### config.mk
export PLATFORM = ihp-sg13g2
export DESIGN_NAME = rps_judge
export DESIGN_NICKNAME = d
export VERILOG_FILES = /design/src/rtl/rps_judge.sv
export SDC_FILE = /design/constraint.sdc
export NUM_CORES = 1
export LEC_CHECK = 0
export ABC_AREA = 1
export BUFFER_PORTS_ARGS = -buffer_cell sg13g2_buf_2
export CAP_MARGIN = 25
export CORE_AREA = 18 18 81 84
export DETAILED_ROUTE_END_ITERATION = 12
export DIE_AREA = 0 0 99 102
export GPL_TIMING_DRIVEN = 0
export HOLD_SLACK_MARGIN = 0.06
export PLACE_DENSITY = 0.89
export SKIP_LAST_GASP = 1
export SLEW_MARGIN = 15
export SYNTH_ARGS = -nofsm -noshare
export SYNTH_HDL_FRONTEND = slang
export SYNTH_SLANG_ARGS = --single-unit
### constraint.sdc
create_clock -name Clk -period 2.3 [get_ports Clk]
set_input_delay 0.46 -clock Clk [delete_from_list [all_inputs] [get_ports Clk]]
set_output_delay 0.46 -clock Clk [all_outputs]
set_load 0.005 [all_outputs]
### src/rtl/rps_judge.sv
// rps_judge: scores rock/paper/scissors rounds between the player and the
// opponent-choice generator, keeps both running scores and declares the
// match winner once either side reaches WIN_TARGET round wins.
//
// Optional feature macro: RPS_TIMEOUT_EN -- when defined, the player forfeits
// the round after TIMEOUT_CYCLES cycles in WP without an accepted move.
//
// Ports:
//   Clk, Reset          clock; asynchronous active-high reset
//   Start               single-cycle pulse, begins (or restarts) a match
//   P_Valid, P_Choice   player move (00 rock, 01 paper, 10 scissors, 11 invalid)
//   C_Valid, C_Choice   opponent move, same encoding
//   P_Ready, C_Req      waiting for player / opponent move
//   Round_Done          one-cycle pulse, Round_Result and scores are valid
//   Round_Result        00 tie, 01 player won, 10 opponent won, 11 none
//   P_Score, C_Score    round wins per side
//   Match_Over          high while in DONE
//   Match_Winner        0 player, 1 opponent; valid while Match_Over
//   q_INI..q_DONE       one-hot state outputs
module rps_judge #(
  parameter int unsigned WIN_TARGET     = 3,
  parameter int unsigned SCORE_W        = 4,
  parameter int unsigned TIMEOUT_CYCLES = 1000
) (
  input  logic               Clk,
  input  logic               Reset,
  input  logic               Start,
  input  logic               P_Valid,
  input  logic [1:0]         P_Choice,
  input  logic               C_Valid,
  input  logic [1:0]         C_Choice,
  output logic               P_Ready,
  output logic               C_Req,
  output logic               Round_Done,
  output logic [1:0]         Round_Result,
  output logic [SCORE_W-1:0] P_Score,
  output logic [SCORE_W-1:0] C_Score,
  output logic               Match_Over,
  output logic               Match_Winner,
  output logic               q_INI,
  output logic               q_WP,
  output logic               q_WC,
  output logic               q_EVAL,
  output logic               q_RES,
  output logic               q_DONE
);

  localparam logic [1:0] MOVE_INVALID = 2'b11;
  localparam logic [1:0] RES_TIE      = 2'b00;
  localparam logic [1:0] RES_PLAYER   = 2'b01;
  localparam logic [1:0] RES_OPP      = 2'b10;
  localparam logic [1:0] RES_NONE     = 2'b11;

  localparam logic [SCORE_W-1:0] TARGET = SCORE_W'(WIN_TARGET);

  typedef enum logic [5:0] {
    S_INI  = 6'b000001,
    S_WP   = 6'b000010,
    S_WC   = 6'b000100,
    S_EVAL = 6'b001000,
    S_RES  = 6'b010000,
    S_DONE = 6'b100000
  } state_t;

  state_t             state_q, state_d;
  logic [1:0]         p_move_q, p_move_d;
  logic [1:0]         c_move_q, c_move_d;
  logic [1:0]         result_q, result_d;
  logic [SCORE_W-1:0] p_score_q, p_score_d;
  logic [SCORE_W-1:0] c_score_q, c_score_d;
  logic               winner_q, winner_d;
  logic               p_ready_q, p_ready_d;
  logic               c_req_q, c_req_d;
  logic               done_q, done_d;
  logic               over_q, over_d;

  // d = (P - C) mod 3, evaluated as (P + 3 - C) folded once; the 2-bit
  // remainder is directly the Round_Result encoding.
  logic [2:0] diff_raw;
  logic [1:0] diff_mod;

  always_comb begin
    diff_raw = 3'({1'b0, p_move_q}) + 3'd3 - 3'({1'b0, c_move_q});
    diff_mod = (diff_raw >= 3'd3) ? 2'(diff_raw - 3'd3) : 2'(diff_raw);
  end

`ifdef RPS_TIMEOUT_EN
  localparam int unsigned CNT_W = $clog2(TIMEOUT_CYCLES + 1);
  localparam logic [CNT_W-1:0] CNT_LAST = CNT_W'(TIMEOUT_CYCLES - 1);
  logic [CNT_W-1:0] cnt_q, cnt_d;
`endif

  // Next-state and next-output computation.
  always_comb begin
    state_d   = state_q;
    p_move_d  = p_move_q;
    c_move_d  = c_move_q;
    result_d  = result_q;
    p_score_d = p_score_q;
    c_score_d = c_score_q;
    winner_d  = winner_q;
`ifdef RPS_TIMEOUT_EN
    cnt_d     = '0;
`endif

    unique case (state_q)
      S_INI: begin
        if (Start) state_d = S_WP;
      end
      S_WP: begin
        if (P_Valid && (P_Choice != MOVE_INVALID)) begin
          p_move_d = P_Choice;
          state_d  = S_WC;
        end
`ifdef RPS_TIMEOUT_EN
        // Expiry loses to an accepted move in the same cycle.
        else if (cnt_q == CNT_LAST) begin
          result_d  = RES_OPP;
          c_score_d = c_score_q + SCORE_W'(1);
          state_d   = S_RES;
        end else begin
          cnt_d = cnt_q + CNT_W'(1);
        end
`endif
      end
      S_WC: begin
        if (C_Valid && (C_Choice != MOVE_INVALID)) begin
          c_move_d = C_Choice;
          state_d  = S_EVAL;
        end
      end
      S_EVAL: begin
        result_d = diff_mod;
        if (diff_mod == RES_PLAYER) p_score_d = p_score_q + SCORE_W'(1);
        if (diff_mod == RES_OPP)    c_score_d = c_score_q + SCORE_W'(1);
        state_d = S_RES;
      end
      S_RES: begin
        if ((p_score_q == TARGET) || (c_score_q == TARGET)) begin
          winner_d = (c_score_q == TARGET);
          state_d  = S_DONE;
        end else begin
          state_d = S_WP;
        end
      end
      S_DONE: begin
        state_d = S_DONE;
      end
      default: state_d = S_INI;
    endcase

    // Start overrides every other transition and begins a fresh match.
    if (Start) begin
      state_d   = S_WP;
      p_score_d = '0;
      c_score_d = '0;
      result_d  = RES_NONE;
      winner_d  = 1'b0;
`ifdef RPS_TIMEOUT_EN
      cnt_d     = '0;
`endif
    end

    // Status outputs are registered copies of the upcoming state.
    p_ready_d = (state_d == S_WP);
    c_req_d   = (state_d == S_WC);
    done_d    = (state_d == S_RES);
    over_d    = (state_d == S_DONE);
  end

  // State and output registers.
  always_ff @(posedge Clk or posedge Reset) begin
    if (Reset) begin
      state_q   <= S_INI;
      p_move_q  <= 2'b00;
      c_move_q  <= 2'b00;
      result_q  <= RES_NONE;
      p_score_q <= '0;
      c_score_q <= '0;
      winner_q  <= 1'b0;
      p_ready_q <= 1'b0;
      c_req_q   <= 1'b0;
      done_q    <= 1'b0;
      over_q    <= 1'b0;
`ifdef RPS_TIMEOUT_EN
      cnt_q     <= '0;
`endif
    end else begin
      state_q   <= state_d;
      p_move_q  <= p_move_d;
      c_move_q  <= c_move_d;
      result_q  <= result_d;
      p_score_q <= p_score_d;
      c_score_q <= c_score_d;
      winner_q  <= winner_d;
      p_ready_q <= p_ready_d;
      c_req_q   <= c_req_d;
      done_q    <= done_d;
      over_q    <= over_d;
`ifdef RPS_TIMEOUT_EN
      cnt_q     <= cnt_d;
`endif
    end
  end

  assign P_Ready      = p_ready_q;
  assign C_Req        = c_req_q;
  assign Round_Done   = done_q;
  assign Round_Result = result_q;
  assign P_Score      = p_score_q;
  assign C_Score      = c_score_q;
  assign Match_Over   = over_q;
  assign Match_Winner = winner_q;

  // One-hot state bits straight from the state register.
  assign q_INI  = state_q[0];
  assign q_WP   = state_q[1];
  assign q_WC   = state_q[2];
  assign q_EVAL = state_q[3];
  assign q_RES  = state_q[4];
  assign q_DONE = state_q[5];

endmodule

==> results_dict.tcl, run 1 <==
set metrics [dict create \
    dp_worst_setup_slack_ns 0.8988 \
    setup_ws_ns 1.095 \
    route.vias.total 1085 \
    hpwl_um 3279 \
    rsz0062_at_grt "no" \
    slew_headroom 0.8839 \
    timing.final.crit_share 0.5241 \
    drv_fanout 0 \
    hold_class "flop to flop" \
    die_y_um 102 \
    synth_cells 156 \
    clock_latency_ns 0.20 \
    cp.arrival_ns 1.28 \
    synth_cell_types 22 \
    die_area_um2 10100 \
    vdd_drop_max_v 0.001969 \
    nets 205 \
    num_rows 17 \
    yosysTopAreaCell "dfrbpq_1" \
    cts_buffer_depth 2 \
    ys_warn_count 1 \
    hold_buffers 0 \
    antenna_left 0 \
    metal3_length_um 1514 \
    path_class "primary input to flop" \
    fmax_mhz 829.6 \
    drive_above_1_share 0.2132 \
    ys_seq_area_frac 0.4826 \
    grt_pass1_wl_um 6696 \
    tap_cells 0 \
    rr_startpoint "P_Ready" \
    syn2layout_area_growth_pct 16.51 \
    skew_ns 0.007079 \
    tns_ns 0 \
    crit_fanout 8 \
    antenna_found_initial 0 \
    p_total_uw 750.4 \
    wl_metal4_um 114 \
    grt_usage 0.06018 \
    avgSynthCellArea_um2 13.67 \
    synth.top_cells.by_area "dfrbpq_1, nand2_1, nand3_1" \
    drc 0 \
    tightest_slew_ns 0.2912 \
    hold_viol 0 \
    place_congestion 0.4771 \
    cp-start-kind "primary input" \
    crit_required_ns 2.38 \
    n_antenna_cell 0 \
    drv_slew 0 \
    min-delay-start "Round_Result[0]" \
    synthFlopType "dfrbpq_1" \
    outcome "finished, final reports clean" \
    htreeDepth 2 \
    ys_ff_latch 21 \
    powerDensity_nw_per_um2 302.1 \
    drt-metal2-wl_um 2354 \
    utilization 0.6195 \
    tritoncts "built" \
    via_per_inst 5.508 \
    synth_common_cells "nand2_1, inv_1, nand3_1" \
    grt_pass1_vias 1025 \
    yosysMostFrequentCell "nand2_1" \
    firstDrtPassIters 4 \
    overflow 0 \
    coreArea_um2 4010 \
    fillers 229 \
    cts.clk_slew.worst_paths_ns 0.06 \
    ioPinCount 30 \
    synth_top_cell_area_share 0.4826 \
    port_buffers 28 \
    layout_min_cycle_time_ns 1.205 \
    setup_viol_count_final 0 \
    maxCapViolCount 0 \
    p_leak_uw 0.1047 \
    ctsResizeCount 0 \
    cts-root-buf "buf_2" \
    endpoint_kind "flop" \
    cts_buffers 5 \
    drt_iter0_drc 62 \
    wirelength_um 3983 \
    worstSetupStartpoint "Start" \
    postCtsSetupRepairBufs 0 \
    drt-wirelength-per-cell_um 20.22 \
    grt_max_degree 9 \
    syn-num-nets 165 \
    clock-sinks 21 \
    netlist_area_um2 2132 \
    initial_utilization 0.5317 \
    die_w_um 99 \
]
[worst max-delay path, stage by stage]
cell     delay, ns
buf_1         0.07
buf_1         0.14
inv_1         0.17
buf_1         0.13
buf_1         0.16
nand3_1       0.11
nand2_1       0.05
[routing by layer]
layer / vias up / share of wire / track usage
Metal5: - / 0 / 0
Metal2: 469 / 0.59 / 0.1782
Metal1: 589 / - / -
Metal3: 27 / 0.38 / 0.07358
Metal4: 0 / 0.029 / 0
[stage by stage]
step / std cells / hold WS (ns) / cell area (um^2)
final: 197 / 0.3086 / 2484
after floorplan: 156 / 0.2780 / 2132
after global routing: 197 / 0.3373 / 2484
after CTS: 197 / 0.3117 / 2484
after global placement: 184 / 0.2950 / 2386
after detailed placement: 189 / 0.2943 / 2422
[layout by cell type, fill, tap and decap left out, types with 4 or more instances in the layout]
cell type / instances
nor3_1: 5
o21ai_1: 9
buf_2: 33
nor2_1: 12
nand2_1: 30
buf_1: 11
inv_1: 27
nand3_1: 22
xnor2_1: 4
dfrbpq_1: 21
[cells by family after synthesis]
logic type / synth area share
xor gates and xnor gates: 0.03404
buffers and inverters: 0.09702
DFF: 0.4826
AOI/OAI and AO/OA: 0.05615
and+or+nand+nor: 0.3302
[state kept, by name, summed over array words and instances (netlist names)]
signal	cells
P_Ready	1
c_move_q	2
C_Score	4
p_move_q	2
P_Score	4
Match_Winner	1
Round_Result	2
state_q	4
Match_Over	1
[area by class of cell]
type                       count  area, um^2  area share
inverter                      28       163.3     0.06574
sequential                    21        1029      0.4142
multi-input combinational    101       896.3      0.3608
buffer                         6       43.55     0.01753
timing repair buffer          33       290.3      0.1169
clock buffer                   5       45.36     0.01826
clock inverter                 3       16.33    0.006574
[power breakdown]
part	switching, uW	internal (uW)
sequential	11.8	516
combinational	61.7	36.1
clock	77.1	47.3
total	151	600
[final timing paths]
check / endpoint / slack, ns / cells after the start
worst max-delay path: P_Score[2] / 1.09 / 7
worst min-delay path: Round_Result[0] / 0.31 / 2
worst max register to register: C_Score[1] / 1.16 / 7
worst min register to register: Round_Result[0] / 0.31 / 2
max in group asynchronous: Match_Over / 1.34 / 4
min in group asynchronous: state_q[3] / 0.67 / 3
Note: power is estimated with default switching activity, not from simulation.
==> run 2, diff against run 1 <==
Settings changed: CORE_AREA 18 18 81 84 to default, CORE_UTILIZATION from default to 48, DIE_AREA 0 0 99 102 to default, PLACE_DENSITY 0.89 to 0.84.
Clock period 2.3 ns to 1.1 ns, I/O delays scaled along.
==> run 2 against run 1 <==
Net effect: die area grew 2.3%; sequential power up 110%; design area rose by 4.5%; via count increased by 3.4%; total power rose by 110%; clock skew rose by 0.0053 ns; first-iteration DRC count up 97%; flip-flop and latch count did not move; worst hold slack got worse by 0.15 ns; clock power grew 120%; clock-buffer cell count unchanged; routed wire length up 6.2%; largest cell class unchanged; highest routed layer unchanged.
==> results_dict.tcl, run 2 (synthesis results as in run 1) <==
set metrics [dict create \
    outcome "finished, final reports clean" \
    routed.top_layer "Metal4" \
    vdd_drop_max_v 0.004351 \
    crit_fanout 4 \
    hold_class "primary input to flop" \
    setup_viol_count_final 0 \
    tritoncts "built" \
    endpoint_kind "flop" \
    die_area_um2 10330 \
    overflow 0 \
    hold_ws_ns 0.1554 \
    clock-sinks 21 \
    setup_ws_ns 0.06777 \
    layout_commonest_cell "buf_2" \
    p_leak_uw 0.1136 \
    antenna_found_initial 0 \
    cp.arrival_ns 1.13 \
    cts-root-buf "buf_2" \
    port_buffers 28 \
    rsz0062_at_grt "yes" \
    ioPinCount 30 \
    crit_top_cell "nand2_1" \
    wirelength_um 4231 \
    drv_fanout 0 \
    hold_viol 0 \
    htreeDepth 2 \
    wl_metal4_um 186 \
    grt_pass1_wl_um 6710 \
    grt_pass1_vias 1083 \
    max_stage_delay_ns 0.22 \
    cts_buffer_depth 2 \
    coreArea_um2 4257 \
    n_antenna_cell 0 \
    via_per_inst 5.527 \
    timing.final.crit_share 0.9384 \
    slew_headroom 0.8981 \
    dp_worst_setup_slack_ns -0.08213 \
    firstDrtPassIters 4 \
    drc 0 \
    cts_buffers 5 \
    drt-wirelength-per-cell_um 20.84 \
    cp_top_family "simple AND/OR/NAND/NOR gates" \
    tightest_slew_ns 0.2555 \
    grt_max_degree 9 \
    crit_required_ns 1.20 \
    p_total_uw 1601 \
    place_congestion 0.5175 \
    utilization 0.6095 \
    worst-path-buf-inv 1 \
    drt-metal2-wl_um 2328 \
    powerDensity_nw_per_um2 616.9 \
    die_y_um 101.6 \
    path_cells "inv_1 > nand2_1 > nand2_1 > nand3_1 > nand2_1 > nand2_1 > nor2_2 > nand3_1 > nand2_1" \
    path_class "flop to flop" \
    route.vias.total 1122 \
    most-common-layout-cells "buf_2, nand2_1, inv_1" \
    cts.clk_slew.worst_paths_ns 0.07 \
    antenna_left 0 \
    hpwl_um 3209 \
    drv_slew 0 \
    initial_utilization 0.5009 \
    fmax_mhz 968.8 \
    cp-start-kind "flop" \
    syn2layout_area_growth_pct 21.70 \
    drive_above_1_share 0.2857 \
    layout_min_cycle_time_ns 1.032 \
    clock_latency_ns 0.21 \
    metal3_length_um 1716 \
    skew_ns 0.01243 \
    tap_cells 0 \
    drt_iter0_drc 122 \
    crit_slowest_cell "dfrbpq_1" \
    grt_usage 0.05917 \
    maxCapViolCount 0 \
    hold_buffers 0 \
    num_rows 17 \
    placed_area_um2 2422 \
    die_w_um 101.6 \
    final_area_um2 2595 \
    nets 211 \
]
run 2: area by class of cell:
cell class              instances  area, um^2
plain buffers                   6       43.55
inverters                      28       163.3
repair buffers                 39       350.2
fillers                       252        1662
multi-input cells             101       939.9
clock inverters                 3       16.33
flip-flops and latches         21        1036
clock buffers                   5       45.36
run 2: stage by stage:
step / TNS [ns] / instances
final: 0 / 203
after detailed placement: -0.4343 / 189
after floorplan: 0 / 156
after global placement: 0 / 184
after global routing: -0.06383 / 203
after CTS: 0 / 202
run 2: path summary, 6_finish.rpt:
check,start,to,slack [ns],cells after the start
max,p_move_q[0],P_Score[0],0.07,9
min,Start,Match_Winner,0.16,2
max reg2reg,p_move_q[0],P_Score[0],0.07,9
min reg2reg,Round_Result[0],Round_Result[0],0.31,2
max in group asynchronous,Reset,C_Score[3],0.34,4
min in group asynchronous,Reset,Round_Result[1],0.43,3
run 2: routing by layer:
metal,up-vias,global-route usage
Metal1,600,-
Metal2,490,0.1743
Metal3,32,0.07605
Metal4,0,0.0004697
Metal5,-,0
run 2: repair_timing:
| item | 4_1_cts | 5_1_grt |
|---|---|---|
| setup buffers | 5 | 1 |
| endpoints found under the setup margin | 9 | 14 |
| pin swaps | 2 | 0 |
| resized for setup | 0 | 13 |
run 2: report_power, final:
group / switching (uW) / internal, uW / total [uW]
Sequential: 27.5 / 1080 / 1110
Clock: 168 / 98.9 / 267
Combinational: 142 / 80.8 / 223
Total: 338 / 1260 / 1600
==> run 3, diff against run 2 <==
Settings changed: ABC_AREA 1 to 0.
==> run 3 against run 2 <==
Net effect: the run now ends with negative setup slack unresolved; die area down 0.17%; flip-flop and latch count unchanged; critical path depth down 2.
==> results_dict.tcl, run 3 <==
set metrics [dict create \
    clkPwrFrac 0.142 \
    firstDrtPassIters 5 \
    maxCapViolCount 0 \
    violations "negative setup slack" \
    place_congestion 0.4909 \
    wl_metal4_um 372 \
    overflow 0 \
    metal3_length_um 1802 \
    hold_class "primary input to flop" \
    routed.top_layer "Metal5" \
    crit_fanout 7 \
    synth_common_cells "dfrbpq_1, a21oi_1, inv_1" \
    internal-power_uw 1439 \
    wirelength_um 4952 \
    drt-metal2-wl_um 2748 \
    die_w_um 101.6 \
    drc 0 \
    tap_cells 0 \
    antenna_left 0 \
    utilization 0.6675 \
    synth.top_cells.by_area "dfrbpq_1, a21oi_1, mux2_1" \
    cts_buffers 5 \
    grt_pass1_wl_um 7459 \
    fmax_mhz 809.3 \
    yosysTopAreaCell "dfrbpq_1" \
    grt_pass1_vias 1107 \
    crit_required_ns 1.17 \
    p_leak_uw 0.1045 \
    layout_commonest_cell "buf_2" \
    synth_cells 132 \
    synthFlopType "dfrbpq_1" \
    grt_usage 0.06595 \
    cts.clk_slew.worst_paths_ns 0.07 \
    hold_ws_ns 0.1404 \
    synth_cell_types 27 \
    seqPwrFrac 0.607 \
    cp.arrival_ns 1.31 \
    path_class "flop to flop" \
    synth_top_cell_area_share 0.4838 \
    drt_iter0_drc 168 \
    rsz0062_at_grt "yes" \
    ioPinCount 30 \
    vdd_drop_max_v 0.007678 \
    hold_viol 0 \
    clock_latency_ns 0.20 \
    drive_above_1_share 0.3188 \
    timing.final.crit_share 1.123 \
    fillers 219 \
    via_per_inst 5.841 \
    initial_utilization 0.4996 \
    setup_viol_count_final 7 \
    most-common-layout-cells "buf_2, buf_1, inv_1" \
    coreArea_um2 4257 \
    outcome "finished, violations left" \
    die_y_um 101.6 \
    skew_ns 0.009525 \
    sw_frac_of_total 0.2254 \
    netlist_area_um2 2126 \
    num_rows 17 \
    syn2layout_area_growth_pct 33.62 \
    ys_ff_latch 21 \
    tritoncts "built" \
    tightest_slew_ns 0.2250 \
    antenna_found_initial 0 \
    ys_warn_count 1 \
    cts_buffer_depth 2 \
    syn-num-nets 141 \
    ys_seq_area_frac 0.4838 \
    setup_ws_ns -0.1356 \
    route.vias.total 1209 \
    port_buffers 28 \
    n_antenna_cell 0 \
    endpoint_kind "flop" \
    die_area_um2 10310 \
    nets 215 \
    htreeDepth 2 \
    drt-wirelength-per-cell_um 23.92 \
    grt_max_degree 9 \
    yosysMostFrequentCell "dfrbpq_1" \
    cts-root-buf "buf_2" \
    slew_headroom 0.9103 \
    cp-start-kind "flop" \
    powerDensity_nw_per_um2 653.9 \
    layout_min_cycle_time_ns 1.236 \
    pwr-share-comb 0.250 \
    switchingPower_uw 418.8 \
    avgSynthCellArea_um2 16.11 \
    drv_fanout 0 \
    clock-sinks 21 \
    hpwl_um 3191 \
    drv_slew 0 \
]
[run 3: changes by cell type in the layout (fill, tap and decap cells not counted), moves of 4 or more]
cell | before | now
a21oi_1 | 3 | 12
buf_1 | 14 | 38
buf_2 | 34 | 41
dfrbpq_1 | 17 | 13
dfrbpq_2 | 4 | 8
inv_1 | 27 | 14
mux2_1 | 0 | 6
nand2_1 | 29 | 6
nand2_2 | 4 | 0
nand2b_2 | 0 | 4
nand3_1 | 22 | 7
nand3b_1 | 1 | 5
nor2_2 | 6 | 0
[run 3: cells by family (layout without fill, tap and decap cells)]
group / count (synthesis) / count (layout) / synth area share
simple gates: 56 / 56 / 0.2602
compound gates: 25 / 25 / 0.1152
flops: 21 / 21 / 0.4838
buf+inv: 21 / 96 / 0.06911
mux: 6 / 6 / 0.05119
xor+xnor: 3 / 3 / 0.02048
[run 3: critical path, stage by stage, from the launching register on]
cell and delay, ns:
dfrbpq_2 0.22, nand2b_1 0.13, o21ai_1 0.17, a221oi_1 0.12, buf_2 0.14, buf_1 0.08, or3_2 0.18, a21oi_1 0.07
[run 3: worst paths after layout]
kind	startpoint	to	slack, ns	cells after the start
worst max-delay path	c_move_q[0]	C_Score[0]	-0.14	7
worst min-delay path	Start	Match_Winner	0.14	2
worst max register to register	c_move_q[0]	C_Score[0]	-0.14	7
worst min register to register	Round_Result[1]	Round_Result[1]	0.32	2
max in group asynchronous	Reset	p_move_q[0]	0.37	4
min in group asynchronous	Reset	P_Ready	0.44	3
[run 3: through the flow]
stage	power [uW]	setup WS (ns)	TNS [ns]	std cells	instance area (um^2)
detailed placement	1435	-0.3834	-2.096	168	2449
finish	1858	-0.1356	-0.5486	207	2841
global route	1939	-0.1904	-1.331	207	2841
global placement	1403	-0.2132	-0.8467	160	2391
floorplan	1352	-0.08363	-0.1327	132	2137
CTS	1770	-0.08719	-0.3469	196	2703
[run 3: power by group through the flow]
stage          combinational [uW]  clock, uW  sequential [uW]
3_3_place_gp                  271          0             1130
2_1_floorplan                 227          0             1130
4_1_cts                       374        273             1120
5_1_grt                       503        305             1130
6_report                      465        264             1130
3_5_place_dp                  301          0             1130
[run 3: final cells by class]
class / instances / area (um^2) / area share
plain buffers: 8 / 59.88 / 0.02107
inverters: 11 / 59.88 / 0.02107
clock buffers: 5 / 45.36 / 0.01596
clock inverters: 3 / 16.33 / 0.005747
flip-flops and latches: 21 / 1043 / 0.3672
multi-input cells: 90 / 1022 / 0.3595
repair buffers: 69 / 595.1 / 0.2095
[run 3: per-layer routing]
layer | track usage | vias to the layer above
Metal1 | - | 614
Metal2 | 0.1959 | 531
Metal3 | 0.08396 | 62
Metal4 | 0 | 2
Metal5 | 0 | -
[run 3: what timing repair did]
| action | in CTS | in global routing |
|---|---|---|
| resized for setup | 15 | 15 |
| hold buffers | 0 | 0 |
| cloned | 0 | 0 |
| pin swaps | 8 | 10 |
| setup buffers | 22 | 14 |
| setup endpoints to repair | 11 | 18 |
